### config.mk
export PLATFORM = asap7
export DESIGN_NAME = exc_ctrl
export DESIGN_NICKNAME = d
export VERILOG_FILES = /design/src/rtl/exc_pkg.sv /design/src/rtl/irq_prio_enc.sv /design/src/rtl/exc_ctrl.sv
export SDC_FILE = /design/constraint.sdc
export NUM_CORES = 1
export LEC_CHECK = 0
export BUFFER_PORTS_ARGS = -buffer_cell BUFx2_ASAP7_75t_R
export CORE_MARGIN = 2.5
export CORE_UTILIZATION = 42
export CORNER = BC
export CTS_CLUSTER_DIAMETER = 40
export CTS_CLUSTER_SIZE = 28
export DETAILED_ROUTE_END_ITERATION = 8
export GPL_ROUTABILITY_DRIVEN = 0
export PLACE_DENSITY = 0.78
export SLEW_MARGIN = 15
export SYNTH_ARGS = -nofsm -noshare
export SYNTH_HDL_FRONTEND = slang
export SYNTH_HIERARCHICAL = 1
export SYNTH_MINIMUM_KEEP_SIZE = 0
export SYNTH_SLANG_ARGS = --single-unit
### constraint.sdc
# times in ps, capacitances in fF
create_clock -name clk -period 210 [get_ports clk]
set_input_delay 42 -clock clk [delete_from_list [all_inputs] [get_ports clk]]
set_output_delay 42 -clock clk [all_outputs]
set_load 2 [all_outputs]
### src/rtl/exc_pkg.sv
`default_nettype none
// ============================================================================
// Module      : exc_pkg
// Description : Shared exception-controller types, cause codes and default
//               exception vector (also used by maindec).
// Revision    : 1.0 - initial release
// ============================================================================
package exc_pkg;

    typedef enum logic [1:0] {
        RUN     = 2'd0,
        HANDLER = 2'd1,
        HALT    = 2'd2
    } exc_state_t;

    localparam logic [3:0]  ESTAT_NONE     = 4'b0000;
    localparam logic [3:0]  ESTAT_IRQ      = 4'b0001;
    localparam logic [3:0]  ESTAT_INVOP    = 4'b0010;
    localparam logic [63:0] DEFAULT_VECTOR = 64'hD8;

endpackage : exc_pkg
`default_nettype wire

### src/rtl/irq_prio_enc.sv
`default_nettype none
// ============================================================================
// Module      : irq_prio_enc
// Description : Combinational priority encoder, lowest set request wins.
// Revision    : 1.0 - initial release
// ============================================================================
module irq_prio_enc #(
    parameter int N_IRQ = 4
) (
    input  logic [N_IRQ-1:0]         req,
    output logic                     valid,
    output logic [$clog2(N_IRQ)-1:0] idx
);

    localparam int IW = $clog2(N_IRQ);

    // Scan from the top so the lowest set index is the last assignment.
    always_comb begin
        valid = |req;
        idx   = '0;
        for (int i = N_IRQ - 1; i >= 0; i--) begin
            if (req[i]) begin
                idx = IW'(i);
            end
        end
    end

endmodule : irq_prio_enc
`default_nettype wire

### src/rtl/exc_ctrl.sv
`default_nettype none
// ============================================================================
// Module      : exc_ctrl
// Description : Edge-latched, maskable, prioritised interrupt and invalid-op
//               exception controller holding handler state, ELR and EStatus.
// Revision    : 1.0 - initial release
// ============================================================================
module exc_ctrl
    import exc_pkg::*;
#(
    parameter int             N_IRQ  = 4,
    parameter int             N      = 64,
    parameter logic [N-1:0]   VECTOR = DEFAULT_VECTOR
) (
    input  logic                     clk,
    input  logic                     reset,
    input  logic [N_IRQ-1:0]         ExtIRQ,
    input  logic                     MaskWe,
    input  logic [N_IRQ-1:0]         MaskIn,
    input  logic                     InvalidOp,
    input  logic                     ERet,
    input  logic [N-1:0]             PC,
    input  logic [N-1:0]             NextPC,
    output logic                     Exc,
    output logic [N-1:0]             ExcVector,
    output logic [3:0]               EStatus,
    output logic [N-1:0]             ELR,
    output logic [$clog2(N_IRQ)-1:0] IrqId,
    output logic [N_IRQ-1:0]         Pending,
    output logic [N_IRQ-1:0]         IrqMask,
    output logic                     InHandler,
    output logic                     Halt
);

    localparam int IW = $clog2(N_IRQ);

    exc_state_t         r_state;
    exc_state_t         w_state_next;
    logic [N_IRQ-1:0]   r_prev;
    logic [N_IRQ-1:0]   r_pending;
    logic [N_IRQ-1:0]   r_mask;
    logic [3:0]         r_estatus;
    logic [N-1:0]       r_elr;
    logic [IW-1:0]      r_irq_id;

    logic [N_IRQ-1:0]   w_edge;
    logic [N_IRQ-1:0]   w_req;
    logic               w_req_valid;
    logic [IW-1:0]      w_req_idx;
    logic               w_take_irq;
    logic               w_take_invop;
    logic [N_IRQ-1:0]   w_take_vec;

    assign w_edge = ExtIRQ & ~r_prev;
    assign w_req  = r_pending & ~r_mask;

    irq_prio_enc #(
        .N_IRQ (N_IRQ)
    ) u_prio (
        .req   (w_req),
        .valid (w_req_valid),
        .idx   (w_req_idx)
    );

    always_comb begin
        w_state_next = r_state;
        Exc          = 1'b0;
        w_take_irq   = 1'b0;
        w_take_invop = 1'b0;
        case (r_state)
            RUN: begin
                if (InvalidOp) begin
                    Exc          = 1'b1;
                    w_take_invop = 1'b1;
                    w_state_next = HANDLER;
                end else if (w_req_valid) begin
                    Exc          = 1'b1;
                    w_take_irq   = 1'b1;
                    w_state_next = HANDLER;
                end
            end
            HANDLER: begin
                // A fault inside the handler is unrecoverable, even alongside ERET.
                if (InvalidOp) begin
                    Exc          = 1'b1;
                    w_state_next = HALT;
                end else if (ERet) begin
                    w_state_next = RUN;
                end
            end
            HALT: begin
                Exc = 1'b1;
            end
            default: begin
                w_state_next = RUN;
            end
        endcase
    end

    assign w_take_vec = w_take_irq ? (N_IRQ'(1) << w_req_idx) : '0;

    always_ff @(posedge clk) begin
        if (reset) begin
            r_state   <= RUN;
            r_prev    <= '0;
            r_pending <= '0;
            r_mask    <= '0;
            r_estatus <= ESTAT_NONE;
            r_elr     <= '0;
            r_irq_id  <= '0;
        end else begin
            r_state   <= w_state_next;
            r_prev    <= ExtIRQ;
            r_pending <= (r_pending & ~w_take_vec) | w_edge;
            if (MaskWe) begin
                r_mask <= MaskIn;
            end
            if (w_take_invop) begin
                r_estatus <= ESTAT_INVOP;
                r_elr     <= NextPC;
            end else if (w_take_irq) begin
                // The interrupted instruction is squashed, so it is re-executed on return.
                r_estatus <= ESTAT_IRQ;
                r_elr     <= PC;
                r_irq_id  <= w_req_idx;
            end
        end
    end

    assign ExcVector = VECTOR;
    assign EStatus   = r_estatus;
    assign ELR       = r_elr;
    assign IrqId     = r_irq_id;
    assign Pending   = r_pending;
    assign IrqMask   = r_mask;
    assign InHandler = (r_state == HANDLER);
    assign Halt      = (r_state == HALT);

endmodule : exc_ctrl
`default_nettype wire
==> metrics.md, run 1 <==
| Metric | Value |
|---|---|
| Outcome | `complete, but fails checks` |
| Failing checks | `setup timing` |
| Setup repair after global routing missed its margin | `true` |
| Post-Syn Instances | `587` |
| Wire length of the first global-routing pass | `2853 um` |
| Routed len/inst | `2.247 um` |
| Slowest cell on the critical path | `DFFHQNx1_ASAP7_75t_R` |
| Count of port buffers added during placement | `219` |
| M3 WL post-DR | `744 um` |
| Die Area | `310.4 um2` |
| Die height | `17.62 um` |
| CTS tree | `built` |
| Total standard cell area after synthesis | `66.86 um2` |
| Biggest fanout along the worst timing path | `2` |
| Total of endpoints with negative setup slack in the final report | `61` |
| Number of detailed-route iterations in the first pass | `4` |
| Worst clock skew | `2.802 ps` |
| Leading cell type in the layout, fill and taps excluded | `BUFx2_ASAP7_75t_R` |
| Initial detailed-routing violation count | `69` |
| Highest achievable clock rate | `4136 MHz` |
| HPWL after DPL | `1672 um` |
| Skew-Pair Late Insertion Delay | `48 ps` |
| Internal power | `1.463 mW` |
| Net count, final | `953` |
| Total number of vias | `5444` |
| Top-Level Pins | `286` |
| Final period demand of the worst path | `241.8 ps` |
| Number of warnings issued by yosys | `33` |
| Number of buffers created by CTS | `9` |
| Cells along the critical path | `INVx1 > AND2x2 > OR4x2 > OA21x2 > AO21x1 > BUFx3` |
| Path category of the worst min-delay check | `in2reg` |
| Drc violations | `0` |
| Clock share of power | `20.7%` |
| Yosys top cell area share | `35.76%` |
| Fraction of final layout cells sized beyond drive strength 1 | `68.18%` |
| Final worst-path cycle share | `115.1%` |
| Root cell of the clock tree | `BUFx4_ASAP7_75t_R` |
| Floorplan row count | `45` |
| Largest net degree at the start of global routing | `37` |
| Clock-pin slew on the worst setup and hold paths | `19 ps` |
| Clock Sinks | `82` |
| IR drop worst, VDD | `6.106 mV` |
| Main area contributors after synthesis | `DFFHQNx1_ASAP7_75t_R, OA21x2_ASAP7_75t_R, BUFx2_ASAP7_75t_R` |
| Most frequent cells in the layout | `BUFx2_ASAP7_75t_R, OA21x2_ASAP7_75t_R, INVx1_ASAP7_75t_R` |
| Fraction of power spent switching nets | `31.12%` |
| Total global routing track utilization | `7.469%` |
| Number of H-tree levels | `3` |
| DP Worst Slack | `4.420 ps` |
| Number of global-route vias before repair | `5013` |
| Count of buffer and inverter cells on the critical path | `2` |
| Portion of total power attributed to sequential cells | `36.9%` |
| Final-layout setup total negative slack | `-740.4 ps` |
| Avg Inst Size Synth | `0.1139 um2` |
| Worst Setup Slack, final | `-31.80 ps` |
| Synthesis-to-finish area growth | `28.65%` |
| Leftover overflow at the end of global routing | `0` |
| Ant diodes | `0` |
| Wire length on M4 | `372 um` |
| Endpoint required time on the critical path | `168 ps` |
| Synthesized flop and latch total | `82` |
| Count of cell types in the netlist | `23` |
| Fin. max-slew vios | `0` |
| Clock Tree Buf Depth | `2` |
| Sort of element at the end of the critical path | `output port` |
| Initial core utilization | `43.93%` |
| Comb pwr share | `42.4%` |
| Switching power | `0.6610 mW` |
| Sum of routed wire segments on M2 | `703 um` |
| CP max stage delay | `42 ps` |
| Cell taking the most area after synthesis | `DFFHQNx1_ASAP7_75t_R` |
| Power Dens Cells | `24690 nW/um2` |
| Static Leak | `52.88 nW` |
| Area of the placeable core | `152.2 um2` |
| Worst Max-Slew Pin Slew | `75.36 ps` |
| Die Wd | `17.62 um` |
| Max-Slew Margin vs Limit | `76.45%` |
| Startpoint type of the worst setup path | `register` |
| Number of hold violations in the final report | `0` |
| Worst endpoint data arrival time | `200 ps` |
| Number of nets still failing antenna checks after routing | `0` |
| Number of max-cap violations | `0` |
| Top cell family by delay on the critical path | `simple AND/OR/NAND/NOR gates` |
| Critical path class | `reg2out` |
| Final hold slack | `5.960 ps` |
| Sequential area share after synthesis | `35.76%` |
| Post-detailed-route via-to-cell ratio | `6.002` |
| Wirelength, routed | `2038 um` |
[final cells by class]
class,count,area [um2]
clock buffers,12,1.706
clock inverters,4,0.3499
fillers,852,66.19
inverters,89,3.937
multi-input cells,309,30.60
flip-flops and latches,82,23.91
well taps,90,2.624
tie cells,66,2.887
repair buffers,255,20.00
[path summary, 6_finish.rpt]
kind | startpoint | to | slack [ps] | cells past startpoint
max | Pending[1] | Exc | -32 | 6
min | ExtIRQ[1] | r_prev[1] | 6 | 2
max reg2reg | Pending[1] | ELR[12] | -16 | 9
min reg2reg | r_prev[2] | Pending[2] | 36 | 1
[kinds of logic after synthesis]
logic type | Yosys count | share of synthesized area [%]
AO/OA/AOI/OAI | 216 | 33.41
buffers and inverters | 194 | 18.36
AND/OR/NAND/NOR | 93 | 12.34
flip-flops | 82 | 35.76
other | 2 | 0.1308
[layer usage]
layer	global-route usage, %	vias to the layer above	part of all wire (%)
M1	-	2201	-
M2	13.91	2654	34
M3	11.87	419	37
M4	7.330	170	18
M5	4.374	0	11
M6	0	0	0
M7	0	-	0
[flip-flops by register name (all words and copies together) (netlist names)]
name     flops
ELR         64
IrqMask      4
Pending      4
r_prev       4
EStatus      2
IrqId        2
r_state      2
[per-stage QoR]
stage	area [um2]	utilization [%]	power (mW)	cells
6_report	86.02	56.51	2.124	907
4_1_cts	84.23	55.34	2.075	892
3_3_place_gp	81.81	53.75	1.635	872
2_1_floorplan	69.68	-	1.454	651
5_1_grt	86.02	56.51	2.198	907
3_5_place_dp	81.81	53.75	1.637	872
[power groups by stage]
stage / clock (mW) / sequential, mW / combinational (mW)
2_1_floorplan: 0 / 0.802 / 0.652
3_5_place_dp: 0 / 0.807 / 0.830
6_report: 0.439 / 0.784 / 0.900
3_3_place_gp: 0 / 0.806 / 0.829
4_1_cts: 0.447 / 0.785 / 0.843
5_1_grt: 0.464 / 0.788 / 0.947
[synth_stat cells]
cell type	n
OA21x2_ASAP7_75t_R	196
BUFx2_ASAP7_75t_R	88
INVx1_ASAP7_75t_R	88
DFFHQNx1_ASAP7_75t_R	82
OR2x2_ASAP7_75t_R	64
AND2x2_ASAP7_75t_R	11
BUFx3_ASAP7_75t_R	9
OA211x2_ASAP7_75t_R	9
BUFx6f_ASAP7_75t_R	8
NAND2x1_ASAP7_75t_R	6
AO21x1_ASAP7_75t_R	4
AO32x1_ASAP7_75t_R	4
NOR2x1_ASAP7_75t_R	4
AND3x1_ASAP7_75t_R	2
AOI21x1_ASAP7_75t_R	2
OR4x1_ASAP7_75t_R	2
OR5x1_ASAP7_75t_R	2
AO31x2_ASAP7_75t_R	1
INVx2_ASAP7_75t_R	1
OR3x1_ASAP7_75t_R	1
OR4x2_ASAP7_75t_R	1
TIEHIx1_ASAP7_75t_R	1
TIELOx1_ASAP7_75t_R	1
[what timing repair did]
action	CTS	global route
cloned	0	6
hold endpoints to repair	0	2
pin swaps	1	0
setup buffers	4	7
setup endpoints to repair	1	57
resized for setup	1	13
hold buffers	0	2
Power figures use the tool's default switching activity.
==> inputs of run 2 (changes only) <==
--- a/config.mk
+++ b/config.mk
@@ -5,6 +5,7 @@
 export SDC_FILE = /design/constraint.sdc
 export NUM_CORES = 1
 export LEC_CHECK = 0
+export ABC_CLOCK_PERIOD_IN_PS = 210
 export BUFFER_PORTS_ARGS = -buffer_cell BUFx2_ASAP7_75t_R
 export CORE_MARGIN = 2.5
 export CORE_UTILIZATION = 42
@@ -14,6 +15,7 @@
 export DETAILED_ROUTE_END_ITERATION = 8
 export GPL_ROUTABILITY_DRIVEN = 0
 export PLACE_DENSITY = 0.78
+export REMOVE_ABC_BUFFERS = 1
 export SLEW_MARGIN = 15
 export SYNTH_ARGS = -nofsm -noshare
 export SYNTH_HDL_FRONTEND = slang
==> constraint.sdc (replaced) <==
# times in ps, capacitances in fF
create_clock -name clk -period 210 [get_ports clk]
set_input_delay 42 -clock clk [delete_from_list [all_inputs] [get_ports clk]]
set_output_delay 42 -clock clk [all_outputs]
set_load 0.5 [all_outputs]
==> metrics.md, run 2 (synthesis gave the netlist of run 1 again) <==
| Metric | Value |
|---|---|
| Instance count on the critical path | `6` |
| Portion of total power attributed to sequential cells | `37.5%` |
| Die Wd | `17.62 um` |
| Sequential standard cell area | `23.91 um2` |
| Outcome | `complete, but fails checks` |
| Critical Path End | `Exc` |
| DP Worst Slack | `1.499 ps` |
| Drc violations | `0` |
| Final Total Pwr | `2.094 mW` |
| Worst endpoint data arrival time | `193 ps` |
| Worst Max-Slew Pin Slew | `93.75 ps` |
| Clock share of power | `21.4%` |
| Total global routing track utilization | `7.357%` |
| Failing checks | `setup timing` |
| Leading cell type in the layout, fill and taps excluded | `BUFx2_ASAP7_75t_R` |
| Clock Tree Buf Depth | `2` |
| Wirelength, routed | `2015 um` |
| Initial core utilization | `43.93%` |
| Number of H-tree levels | `3` |
| Slack of the worst reg-to-reg path | `-22 ps` |
| Net count, final | `954` |
| Die Area | `310.4 um2` |
| Top cell family by delay on the critical path | `simple AND/OR/NAND/NOR gates` |
| Cells along the critical path | `INVx1 > AND2x2 > OR4x2 > OA21x2 > AO21x1 > BUFx3` |
| Ant diodes | `0` |
| CTS hold repair buffers | `0` |
| Count of port buffers added during placement | `219` |
| Slowest cell on the critical path | `DFFHQNx1_ASAP7_75t_R` |
| Max FFs per register | `64` |
| Internal power | `1.520 mW` |
| Max-Slew Margin vs Limit | `70.70%` |
| Reg2reg path depth | `10` |
| Wire length on M4 | `382 um` |
| Highest achievable clock rate | `4247 MHz` |
| Floorplan row count | `45` |
| Comb pwr share | `41.1%` |
| Area taken by multi-input logic gates | `30.60 um2` |
| Clock-pin slew on the worst setup and hold paths | `18 ps` |
| Switching power | `0.5743 mW` |
| Path category of the worst min-delay check | `in2reg` |
| Fraction of power spent switching nets | `27.43%` |
| Setup repair after global routing missed its margin | `true` |
| Endpoint required time on the critical path | `168 ps` |
| Static Leak | `53.76 nW` |
| Fin. max-slew vios | `0` |
| Initial detailed-routing violation count | `49` |
| Largest net degree at the start of global routing | `46` |
| Crit. Startpoint | `Pending[0]` |
| Critical path class | `reg2out` |
| Clock Sinks | `82` |
| M3 WL post-DR | `735 um` |
| HPWL after DPL | `1632 um` |
| Worst clock skew | `2.549 ps` |
| Number of detailed-route iterations in the first pass | `4` |
| Worst Setup Slack, final | `-25.44 ps` |
| Final worst-path cycle share | `112.1%` |
| Total number of vias | `5447` |
| Biggest fanout along the worst timing path | `2` |
| IR drop worst, VDD | `7.555 mV` |
| CP max stage delay | `41 ps` |
| Fill cells | `871` |
| Reg-to-reg critical path startpoint | `Pending[0]` |
| Sum of routed wire segments on M2 | `677 um` |
| CTS tree | `built` |
| Power Dens Cells | `24150 nW/um2` |
| Fraction of final layout cells sized beyond drive strength 1 | `67.98%` |
| Count of buffer and inverter cells on the critical path | `2` |
| Critical register-to-register path endpoint | `ELR[51]` |
| Synthesis-to-finish area growth | `29.66%` |
| Startpoint type of the worst setup path | `register` |
| Top-Level Pins | `286` |
| Area of the placeable core | `152.2 um2` |
| Most frequent cells in the layout | `BUFx2_ASAP7_75t_R, OA21x2_ASAP7_75t_R, INVx1_ASAP7_75t_R` |
| Total of endpoints with negative setup slack in the final report | `65` |
| Number of hold violations in the final report | `0` |
| Post-detailed-route via-to-cell ratio | `6.019` |
| Startpoint of the worst hold path | `reset` |
| Wire length of the first global-routing pass | `2822 um` |
| Number of max-cap violations | `0` |
| Number of buffers created by CTS | `9` |
| Top routing layer in use | `M5` |
| Number of global-route vias before repair | `5135` |
| Number of nets still failing antenna checks after routing | `0` |
| Final hold slack | `4.128 ps` |
| Die height | `17.62 um` |
| Skew-Pair Late Insertion Delay | `47 ps` |
| Leftover overflow at the end of global routing | `0` |
| Final-layout setup total negative slack | `-1091 ps` |
| Root cell of the clock tree | `BUFx4_ASAP7_75t_R` |
| Routed len/inst | `2.227 um` |
| Sort of element at the end of the critical path | `output port` |
| Final period demand of the worst path | `235.4 ps` |
[run 2: changes by cell type in the layout (fill, tap and decap cells not counted), moves of 2 or more]
cell                 delta
BUFx2_ASAP7_75t_R       -2
INVx5_ASAP7_75t_R       -2
BUFx6f_ASAP7_75t_R      +5
INVx3_ASAP7_75t_R       -2
BUFx3_ASAP7_75t_R       -3
BUFx12f_ASAP7_75t_R     +2
[run 2: worst min path at each step]
stage            endpoint  cells after the start  slack (ps)
2_1_floorplan  Pending[3]                      1          35
3_3_place_gp   Pending[3]                      1          35
3_5_place_dp   Pending[3]                      1          36
4_1_cts        EStatus[1]                      2           2
5_1_grt        EStatus[1]                      2         0.6
6_report       EStatus[1]                      2           4
[run 2: repair_timing]
item / in CTS / in global routing
gates cloned: 0 / 9
resized for setup: 3 / 23
setup buffers: 3 / 9
pin swaps: 2 / 10
endpoints found under the setup margin: 1 / 64
endpoints found under the hold margin: 0 / 0
[run 2: layer usage]
metal | vias up | GRT usage (%)
M1 | 2200 | -
M2 | 2661 | 13.16
M3 | 430 | 11.36
M4 | 156 | 7.483
M5 | 0 | 5.110
M6 | 0 | 0
M7 | - | 0
[run 2: cell type report]
cell class	instances	share of cell area, %
Clock buffer	13	2.338
Timing Repair Buffer	256	23.90
Tie cell	66	3.330
Multi-Input combinational cell	309	35.30
Tap cell	90	3.027
Inverter	89	4.524
Sequential cell	82	27.58
[run 2: power groups by stage]
stage	logic, mW	clock network [mW]	registers [mW]
floorplan	0.487	0	0.803
global placement	0.750	0	0.806
detailed placement	0.752	0	0.807
CTS	0.766	0.451	0.786
global route	0.911	0.469	0.789
finish	0.862	0.447	0.785
[run 2: per-stage QoR]
step	cells	util, %	instance area (um2)
floorplan	546	-	61.29
global placement	871	53.67	81.69
detailed placement	871	53.67	81.69
CTS	887	55.22	84.05
global route	905	56.95	86.69
finish	905	56.95	86.69
